### config.mk
export PLATFORM = asap7
export DESIGN_NAME = joypad_controller
export DESIGN_NICKNAME = d
export VERILOG_FILES = /design/src/rtl/joypad_controller.sv
export SDC_FILE = /design/constraint.sdc
export NUM_CORES = 1
export LEC_CHECK = 0
export BUFFER_PORTS_ARGS = -buffer_cell BUFx2_ASAP7_75t_R
export CORE_MARGIN = 1
export CORE_UTILIZATION = 40
export CORNER = BC
export CTS_BUF_LIST = BUFx4_ASAP7_75t_R BUFx8_ASAP7_75t_R
export CTS_CLUSTER_DIAMETER = 20
export DETAILED_ROUTE_END_ITERATION = 10
export SLEW_MARGIN = 20
export SYNTH_ARGS = -nofsm -noshare
export SYNTH_HDL_FRONTEND = slang
export SYNTH_SLANG_ARGS = --single-unit
### constraint.sdc
# times in ps, capacitances in fF
create_clock -name clock -period 210 [get_ports clock]
set_input_delay 42 -clock clock [delete_from_list [all_inputs] [get_ports clock]]
set_output_delay 42 -clock clock [all_outputs]
set_load 0.5 [all_outputs]
### src/rtl/joypad_controller.sv
// joypad_controller: P1/JOYP register with group select, input synchroniser, debounce and joypad interrupt
module joypad_controller #(
    parameter int          DEBOUNCE_CYCLES = 4096,
    parameter logic [15:0] P1_ADDR         = 16'hFF00
) (
    input  logic        clock,
    input  logic        reset,
    input  logic [15:0] A,
    input  logic [7:0]  Di,
    output logic [7:0]  Do,
    input  logic        rd_n,
    input  logic        wr_n,
    output logic [1:0]  button_sel,
    input  logic [3:0]  button_data,
    output logic        int_req
);
    localparam int            CW   = $clog2(DEBOUNCE_CYCLES + 1);
    localparam logic [CW-1:0] LAST = CW'(DEBOUNCE_CYCLES - 1);
    logic          w_hit;
    logic          w_unused;
    logic [1:0]    r_sel;
    logic [7:0]    r_do;
    logic [3:0]    r_s1;
    logic [3:0]    r_sync;
    logic [3:0]    r_sync_prev;
    logic [3:0]    r_deb;
    logic [3:0]    r_deb_prev;
    logic [CW-1:0] r_cnt;
    logic          r_int;
    assign w_hit      = A == P1_ADDR;
    assign w_unused   = ^{Di[7:6], Di[3:0]};
    assign Do         = r_do;
    assign button_sel = r_sel;
    assign int_req    = r_int;
    always_ff @(posedge clock or negedge reset) begin
        if (!reset) begin
            r_sel       <= 2'b11;
            r_do        <= 8'hFF;
            r_s1        <= 4'hF;
            r_sync      <= 4'hF;
            r_sync_prev <= 4'hF;
            r_deb       <= 4'hF;
            r_deb_prev  <= 4'hF;
            r_cnt       <= '0;
            r_int       <= 1'b0;
        end else begin
            // reads sample the synchronised lines so a select change shows up without debounce delay
            r_do        <= (w_hit && !rd_n) ? {2'b11, r_sel, r_sync} : 8'hFF;
            r_sel       <= (w_hit && !wr_n) ? Di[5:4] : r_sel;
            r_s1        <= button_data;
            r_sync      <= r_s1;
            r_sync_prev <= r_sync;
            if (r_sync != r_sync_prev)
                r_cnt <= '0;
            else if (r_cnt != LAST)
                r_cnt <= r_cnt + CW'(1);
            else
                r_deb <= r_sync;
            r_deb_prev  <= r_deb;
            r_int       <= |(r_deb_prev & ~r_deb);
        end
    end
endmodule

# Word level (Yosys, flattened, before mapping)
# Index checks and enable logic that the tools add are counted.
[totals] reg_bits=43 input_bits=32 out_inout_bits=11 wordCells=27
[classes] add_sub_neg=1 n_eq_ne=3 muxes=3 n_bitwise=4 n_reduce_logical=7
[ops] operator="$mux W13" count=2
[ops] operator="$eq A16 B16 Y1 const B" count=1
[ops] operator="$add A13 B1 Y13 const B" count=1
[ops] operator="$ne A13 B12 Y1 const B" count=1
[ops] operator="$mux W6" count=1
[ops] operator="$and A4 B4 Y4" count=1
[ops] operator="$ne A4 B4 Y1" count=1
[ops] operator="$not A4 Y4" count=1
[ops] operator="$reduce_or A4 Y1" count=1
[ops] operator="$logic_and A1 B1 Y1" count=2
[ops] operator="$logic_not A1 Y1" count=2
[ops] operator="$not A1 Y1" count=2
[ops] operator="$reduce_and A2 Y1" count=1
[ops] operator="$reduce_bool A2 Y1" count=1

# Logic depth before layout (Yosys ltp)
# Gate-level depths: netlist of the first run.
[depth] ltp_word=3 ltp_mapped=6

# Worst setup path before layout of the first run
# No wires, ideal clock.
[synth_timing] path_type="register to register" from="reg r_cnt[2]" to="reg r_cnt[6]" setup_ps=14.8 arrival_ps=181.2 t_required_ps=195.2 slack_ps=14.0 stages_incl_launch_ff=7 n_path_buf=2 synth_period_minus_slack_ps=196.0 path_cell_list="DFFASRHQNx1 OR4x1 BUFx6f OR4x2 BUFx6f NAND2x1 OA211x2"
[synth_between] elab_chain_cells=3
[synth_rtl] element="from (decl)" line="28" text="logic [CW-1:0] r_cnt;"
[synth_rtl] element="from (signal assigned)" line="56" text="r_cnt <= r_cnt + CW'(1);"
[synth_rtl] element="$add A13 B1 Y13" line="56"
[synth_rtl] element="$mux W13" line="55" text="else if (r_cnt != LAST)"
[synth_rtl] element="$mux W13" line="53" text="if (r_sync != r_sync_prev)"
# Several ways; a longest one is shown, not always the timed one. The select of a mux whose other input is x is not followed.
# A chain may end at the register's enable or synchronous reset.

# Worst setup path after layout of the first run
[layout_timing] from="reg r_cnt[6]" to="reg r_cnt[2]"
[layout_between] elab_chain_cells=2
[layout_rtl] element="$ne A13 B12 Y1" line="55"
[layout_rtl] element="$reduce_bool A2 Y1 (no source line)"
# No other way between the ends.

==> results of run 1 <==
[layer usage]
layer / global-route usage / share of wire
M2: 0.108 / 0.37
M3: 0.104 / 0.48
M4: 0.0280 / 0.092
M5: 0.0259 / 0.057
M6: 0 / 0
M7: 0 / 0
[layout make-up]
class	count	area share
Tie cell	44	0.0558
Tap cell	60	0.0507
Multi-Input combinational cell	81	0.257
Clock buffer	5	0.0148
Inverter	37	0.0469
Clock inverter	2	0.00338
Timing Repair Buffer	49	0.110
Sequential cell	42	0.462
[state kept, by name, summed over array words and instances, names as in the netlist]
signal	count
button_sel	2
r_deb	4
r_sync_prev	4
r_cnt	13
Do	6
r_deb_prev	4
r_s1	4
int_req	1
r_sync	4
[cell usage after synthesis, types with 2 or more instances]
cell / instances
OR2x2: 3
NOR2x1: 4
OAI21x1: 2
BUFx2: 3
BUFx6f: 2
OR3x4: 4
OR3x1: 3
DFFASRHQNx1: 42
OR4x1: 7
XOR2x2: 4
AND3x1: 5
OR5x1: 2
OA211x2: 6
NAND2x1: 15
AO21x1: 7
OA21x2: 7
NOR3x1: 5
INVx1: 37
[per-stage QoR]
stage / std cells / hold WS [ps] / util / instance area, sq um
2_1_floorplan: 209 / 16.2 / - / 28.8
3_3_place_gp: 309 / 30.9 / 0.508 / 33.6
3_5_place_dp: 309 / 31.2 / 0.508 / 33.6
4_1_cts: 320 / 8.75 / 0.522 / 34.5
5_1_grt: 320 / 7.75 / 0.522 / 34.5
6_report: 320 / 8.63 / 0.522 / 34.5
[how the worst max path moves through the flow]
stage                        start  endpoint  slack (ps)  cells after the start
after CTS                 r_cnt[6]  r_cnt[2]          22                      4
final                     r_cnt[6]  r_cnt[2]          21                      4
after floorplan           r_cnt[2]  r_cnt[6]          14                      6
after detailed placement  r_cnt[1]  r_cnt[6]          24                      4
after global routing      r_cnt[1]  r_cnt[2]          17                      4
after global placement    r_cnt[6]  r_cnt[2]          23                      4
[power breakdown]
| part | switching (mW) | internal, mW | total (mW) |
|---|---|---|---|
| Combinational | 0.0240 | 0.0183 | 0.0423 |
| Sequential | 0.00304 | 0.202 | 0.205 |
| Clock | 0.0918 | 0.0604 | 0.152 |
| Total | 0.119 | 0.281 | 0.399 |
[kinds of logic after synthesis]
group,count (synthesis)
XOR/XNOR,4
buffers and inverters,42
AO/OA/AOI/OAI,27
other,1
flip-flops,42
AND/OR/NAND/NOR,50
[worst register-to-register path, stage by stage (launching register included)]
cell         delay [ps]
DFFASRHQNx1          49
OR4x1                35
OR4x2                49
INVx1                22
OA211x2              24
==> flow_summary.toml, run 1 <==
[sta]
period_share = 0.899
finalHoldViolations = 0
rsz0062_at_grt = "no"
max_freq_ghz = 5.30
worst_slew_pin_slew_ps = 75.8
fin_worst_skew_ps = 2.18
setup_ws_ps = 21.2
fin_crit_ps = 189
setup_viol = 0
slew-limit-headroom = 0.763
tns_ps = 0
slew_violations = 0

[synth]
avgSynthCellArea_sq_um = 0.162
async_flop_share = 1.00
synth-compound-area-share = 0.114
synth_top_area_frac = 0.591
synthSimpleGateAreaFrac = 0.190
synth-adder-area-share = 0
ys_ff_latch = 42
synthXorXnorAreaFrac = 0.0238
ys.flop_type = "DFFASRHQNx1"
yosysWarningCount = 1
synth_area_sq_um = 26.9
synth_area_leaders = "DFFASRHQNx1, INVx1, NAND2x1, NOR3x1, OA21x2"
ys_seq_area_frac = 0.591
synth_cell_type_count = 26
synth_comb_area_leader = "simple AND/OR/NAND/NOR gates"
yosys.area.top_type = "DFFASRHQNx1"
syn_inst = 166

[placed_design]
dp_hpwl_microns = 318
port_buffers = 34
place_congestion = 0.522
pre_cts_ws_ps = 24.0

[layout]
drive_gt1_frac = 0.319
synthToLayoutAreaGrowth_pct = 28.0
nFillCells = 353
diodes = 0
mostFrequentLayoutCell = "TIEHIx1"
seq_area_sq_um = 15.9
most-common-layout-cells = "TIEHIx1, DFFASRHQNx1, BUFx2"
fin_nets = 292
multi_input_area_sq_um = 8.85

[clocking]
cts_hold_buf = 4
clock_latency_ps = 41
numCtsBuffers = 5
cts_tree = "built"
postCtsSetupBuffers = 0
cts-resized-gates = 0
cts_root_buf = "BUFx4"
clockBufferDepth = 2
htreeDepth = 2
cts.sinks = 42
clkTransAtPathRegs_ps = 17

[routing]
avgRoutedWirePerCell_microns = 1.26
antenna_left = 0
vias = 1678
m2_length_microns = 151
wl_m3_microns = 192
initialDrtViolationCount = 20
drt-pass1-iter-count = 3
wl_microns = 404
wl_m4_microns = 37
remaining_drc_errors = 0
viasPerCell = 5.24

[status]
status = "finished clean"

[power]
vdd_ir_drop_max_mv = 3.22
leakagePower_nw = 16.5
total_power_mw = 0.399
p_per_area_nw_per_um2 = 11600

[worst_setup_path]
r2r_slack_ps = 21
cp_cell_sequence = "OR4x1 -> OR4x2 -> INVx1 -> OA211x2"
critical_path_class = "reg2reg"
crit_path_start_kind = "register"
max_stage_delay_ps = 49
worstReg2RegEnd = "r_cnt[2]"
reg2regPathDepth = 4
critical-path-top-delay-family = "simple AND/OR/NAND/NOR gates"
crit_fanout = 13
reg2reg_from = "r_cnt[6]"
cp.arrival_ps = 219
cpMaxStageDelayCell = "OR4x2"
path_buf_inv = 1
critPathRequiredTime_ps = 240
cp-end-kind = "register"

[hold_path]
hold_path_class = "in2async"

[floorplanning]
die_h_microns = 10.2
initial_utilization = 0.408
num_io_pins = 43
dieArea_sq_um = 104
core_sq_um = 66.0
die_width_microns = 10.2
num_rows = 30

[global_route]
grt_overflow = 0
grt_pass1_wl_microns = 701
grt_pass1_vias = 1723
grtUsageTotal = 0.0538
grt_max_degree = 21

[job]
maxCapViolations = 0
Note: power is estimated with default switching activity, not from simulation.
==> run 2: changes to the inputs <==
--- a/config.mk
+++ b/config.mk
@@ -5,13 +5,14 @@
 export SDC_FILE = /design/constraint.sdc
 export NUM_CORES = 1
 export LEC_CHECK = 0
-export BUFFER_PORTS_ARGS = -buffer_cell BUFx2_ASAP7_75t_R
 export CORE_MARGIN = 1
 export CORE_UTILIZATION = 40
 export CORNER = BC
 export CTS_BUF_LIST = BUFx4_ASAP7_75t_R BUFx8_ASAP7_75t_R
 export CTS_CLUSTER_DIAMETER = 20
+export CTS_CLUSTER_SIZE = 25
 export DETAILED_ROUTE_END_ITERATION = 10
+export DONT_BUFFER_PORTS = 1
 export SLEW_MARGIN = 20
 export SYNTH_ARGS = -nofsm -noshare
 export SYNTH_HDL_FRONTEND = slang
==> flow_summary.toml, run 2 (synthesis gave the netlist of run 1 again) <==
[global_route]
grt_pass1_vias = 1578
grt_pass1_wl_microns = 654
grt_max_degree = 43
grtUsageTotal = 0.0505
grt_overflow = 0

[layout]
top_register = "r_cnt"
nFillCells = 360
fin_nets = 261
largest_reg_flops = 13
most-common-layout-cells = "TIEHIx1, DFFASRHQNx1, INVx1"
synthToLayoutAreaGrowth_pct = 19.8
diodes = 0
multi_input_area_sq_um = 8.85
seq_area_sq_um = 15.9
mostFrequentLayoutCell = "TIEHIx1"
drive_gt1_frac = 0.230

[placed_design]
dp_hpwl_microns = 288
port_buffers = 0
place_congestion = 0.505
pre_cts_ws_ps = 22.4

[status]
status = "finished clean"

[routing]
remaining_drc_errors = 0
m2_length_microns = 141
antenna_left = 0
vias = 1585
initialDrtViolationCount = 15
wl_m3_microns = 182
wl_m4_microns = 36
avgRoutedWirePerCell_microns = 1.32
wl_microns = 384
viasPerCell = 5.47
drt-pass1-iter-count = 4

[clocking]
clock_latency_ps = 43
cts_tree = "built"
htreeDepth = 2
clockBufferDepth = 2
numCtsBuffers = 5
cts.sinks = 42
clkTransAtPathRegs_ps = 19
cts_root_buf = "BUFx4"
cts-resized-gates = 0

[sta]
setup_viol = 0
rsz0062_at_grt = "no"
fin_worst_skew_ps = 2.44
finalHoldViolations = 0
fin_crit_ps = 191
slew-limit-headroom = 0.437
setup_ws_ps = 18.6
worst_slew_pin_slew_ps = 180
tns_ps = 0
period_share = 0.911
max_freq_ghz = 5.23
slew_violations = 0

[hold_path]
hold_path_class = "in2reg"
whs_path_depth = 2

[worst_setup_path]
cp-end-kind = "register"
cp.arrival_ps = 223
cp_cell_sequence = "OR4x1 -> OR4x2 -> INVx1 -> OA211x2"
max_stage_delay_ps = 49
cpMaxStageDelayCell = "DFFASRHQNx1"
crit_path_start_kind = "register"
reg2regPathDepth = 4
critical_path_class = "reg2reg"
crit_fanout = 13
critPathRequiredTime_ps = 241

[power]
total_power_mw = 0.409
leakagePower_nw = 14.7
p_per_area_nw_per_um2 = 12700
vdd_ir_drop_max_mv = 3.25

[floorplanning]
num_rows = 30
dieArea_sq_um = 104
core_sq_um = 66.0
die_width_microns = 10.2
die_h_microns = 10.2
initial_utilization = 0.408
num_io_pins = 43

[job]
maxCapViolations = 0
## run 2: changes by cell type in the layout (fill, tap and decap cells not counted), sizes merged
cell	delta
BUF	-31
INV	+1
## run 2: worst max-delay path, delay by kind of cell, from the launching register on
kind                   cells  cell delay (ps)
AND/OR/NAND/NOR            2               84
buffers and inverters      1               21
AO/OA/AOI/OAI              1               24
flip-flops                 1               49
## run 2: layer usage
| layer | GRT usage | vias to the layer above | share of wire |
|---|---|---|---|
| M7 | 0 | - | 0 |
| M6 | 0 | 0 | 0 |
| M5 | 0.0263 | 0 | 0.063 |
| M4 | 0.0244 | 26 | 0.094 |
| M3 | 0.0961 | 87 | 0.47 |
| M2 | 0.103 | 859 | 0.37 |
| M1 | - | 613 | - |
## run 2: repair_timing
action | in CTS | in global routing
hold buffers | 9 | 0
setup buffers | 0 | 0
endpoints found under the hold margin | 46 | 0
## run 2: through the flow
step / area [sq um] / hold slack [ps] / instances / utilization
2_1_floorplan: 28.8 / 16.2 / 209 / -
3_3_place_gp: 30.9 / 26.2 / 273 / 0.467
3_5_place_dp: 30.9 / 26.1 / 273 / 0.467
4_1_cts: 32.3 / 6.46 / 290 / 0.489
5_1_grt: 32.3 / 5.81 / 290 / 0.489
6_report: 32.3 / 7.75 / 290 / 0.489
## run 2: path summary, 6_finish.rpt
| path | to | slack, ps | start |
|---|---|---|---|
| worst max register to register | r_cnt[2] | 19 | r_cnt[6] |
| max in group asynchronous | r_deb_prev[1] | 109 | reset |
| worst min register to register | r_sync[2] | 31 | r_s1[2] |
| min in group asynchronous | r_cnt[6] | 23 | reset |
| worst min-delay path | button_sel[1] | 8 | wr_n |
| worst max-delay path | r_cnt[2] | 19 | r_cnt[6] |
## run 2: final cells by class
class / count / area share
Clock inverter: 3 / 0.00768
Clock buffer: 5 / 0.0158
Tie cell: 44 / 0.0596
Inverter: 37 / 0.0502
Multi-Input combinational cell: 81 / 0.274
Tap cell: 60 / 0.0542
Sequential cell: 42 / 0.493
Timing Repair Buffer: 18 / 0.0447
## run 2: where the power goes
part | internal, mW | leakage (nW) | switching (mW)
registers | 0.201 | 4.60 | 0.00308
clock network | 0.0658 | 0.560 | 0.107
logic | 0.0106 | 9.55 | 0.0208
total | 0.278 | 14.7 | 0.131
==> run 3: changes to the inputs <==
--- a/config.mk
+++ b/config.mk
@@ -13,6 +13,7 @@
 export CTS_CLUSTER_SIZE = 25
 export DETAILED_ROUTE_END_ITERATION = 10
 export DONT_BUFFER_PORTS = 1
+export GPL_TIMING_DRIVEN = 0
 export SLEW_MARGIN = 20
 export SYNTH_ARGS = -nofsm -noshare
 export SYNTH_HDL_FRONTEND = slang
==> flow_summary.toml, run 3 (synthesis gave the netlist of run 1 again) <==
[power]
seqPwrFrac = 0.501
vdd_ir_drop_max_mv = 3.53
p_int_mw = 0.279
p_clk_frac = 0.419
p_sw_mw = 0.129
combPwrFrac = 0.080
total_power_mw = 0.408
leakagePower_nw = 14.7
p_per_area_nw_per_um2 = 12700
swShare = 0.317

[status]
status = "finished clean"

[global_route]
grtUsageTotal = 0.0503
grt_overflow = 0
grt_max_degree = 43
grt_pass1_vias = 1556
grt_pass1_wl_microns = 653

[worst_setup_path]
critPathRequiredTime_ps = 241
cp.arrival_ps = 233
cp-end-kind = "register"
critical_path_class = "reg2reg"
crit_fanout = 10
crit_path_start_kind = "register"

[placed_design]
dp_hpwl_microns = 278
place_area_sq_um = 30.6
pre_cts_ws_ps = 5.06
placed_cells = 269
port_buffers = 0
place_congestion = 0.521

[sta]
setup_ws_ps = 7.38
rsz0062_at_grt = "no"
max_freq_ghz = 4.94
slew-limit-headroom = 0.467
finalHoldViolations = 0
worst_slew_pin_slew_ps = 171
setup_viol = 0
fin_worst_skew_ps = 3.02
period_share = 0.965
slew_violations = 0
whs_ps = 7.43
fin_crit_ps = 203
tns_ps = 0

[layout]
stdcell_count = 289
fin_area_sq_um = 32.3
mostFrequentLayoutCell = "TIEHIx1"
utilization = 0.488
drive_gt1_frac = 0.227
largest_reg_flops = 13
fin_nets = 260
synthToLayoutAreaGrowth_pct = 19.7
most-common-layout-cells = "TIEHIx1, DFFASRHQNx1, INVx1"
diodes = 0
top_register = "r_cnt"

[clocking]
cts_root_buf = "BUFx4"
clockBufferDepth = 2
cts-resized-gates = 0
cts_tree = "built"
htreeDepth = 2
cts.sinks = 42
clkTransAtPathRegs_ps = 20
clock_latency_ps = 43
numCtsBuffers = 5

[routing]
viasPerCell = 5.52
vias = 1596
wl_m3_microns = 183
initialDrtViolationCount = 38
drt-pass1-iter-count = 2
antenna_left = 0
remaining_drc_errors = 0
m2_length_microns = 144
avgRoutedWirePerCell_microns = 1.34
wl_m4_microns = 38
wl_microns = 388

[hold_path]
hold_path_class = "in2reg"

[job]
maxCapViolations = 0

[floorplanning]
num_io_pins = 43
die_h_microns = 10.2
core_sq_um = 66.0
dieArea_sq_um = 104
num_rows = 30
initial_utilization = 0.408
die_width_microns = 10.2
-- run 3: cell count changes in the layout (fill, tap and decap cells not counted) --
| cell | delta |
|---|---|
| BUFx6f | +2 |
| BUFx3 | -6 |
| BUFx2 | +3 |
-- run 3: path summary, 6_finish.rpt --
check,slack (ps),endpoint,start,depth (start not counted)
worst max-delay path,7,r_cnt[7],r_cnt[4],5
worst min-delay path,7,r_s1[3],button_data[3],2
worst max register to register,7,r_cnt[7],r_cnt[4],5
worst min register to register,30,r_sync[3],r_s1[3],1
max in group asynchronous,110,r_sync_prev[2],reset,1
min in group asynchronous,27,r_cnt[2],reset,1
-- run 3: cell type report --
type | count | area (sq um)
Sequential cell | 42 | 15.9
Inverter | 37 | 1.62
Multi-Input combinational cell | 81 | 8.85
Clock buffer | 5 | 0.510
Tap cell | 60 | 1.75
Clock inverter | 3 | 0.248
Timing Repair Buffer | 12 | 0.919
Tie cell | 44 | 1.92
Buffer | 5 | 0.510
Fill cell | 334 | 33.8
-- run 3: what timing repair did --
| action | CTS | global route |
|---|---|---|
| hold buffers | 9 | 0 |
| setup endpoints to repair | 0 | 8 |
| endpoints found under the hold margin | 46 | 0 |
| setup buffers | 0 | 3 |
-- run 3: layer usage --
layer  track usage  share of wire  vias to the layer above
M6               0              0                        0
M2           0.101           0.37                      877
M3          0.0958           0.47                       82
M7               0              0                        -
M4          0.0268          0.098                       26
M1               -              -                      611
M5          0.0254          0.057                        0
-- run 3: power groups by stage --
| stage | clock network [mW] | logic (mW) | registers, mW |
|---|---|---|---|
| 2_1_floorplan | 0 | 0.0199 | 0.211 |
| 4_1_cts | 0.176 | 0.0318 | 0.205 |
| 6_report | 0.171 | 0.0328 | 0.204 |
| 3_3_place_gp | 0 | 0.0208 | 0.211 |
| 3_5_place_dp | 0 | 0.0210 | 0.211 |
| 5_1_grt | 0.182 | 0.0349 | 0.204 |
-- run 3: critical path: stages (launching register included) --
cell,delay [ps]
DFFASRHQNx1,60
OR4x1,37
OR4x2,38
BUFx6f,19
INVx1,13
OA211x2,22
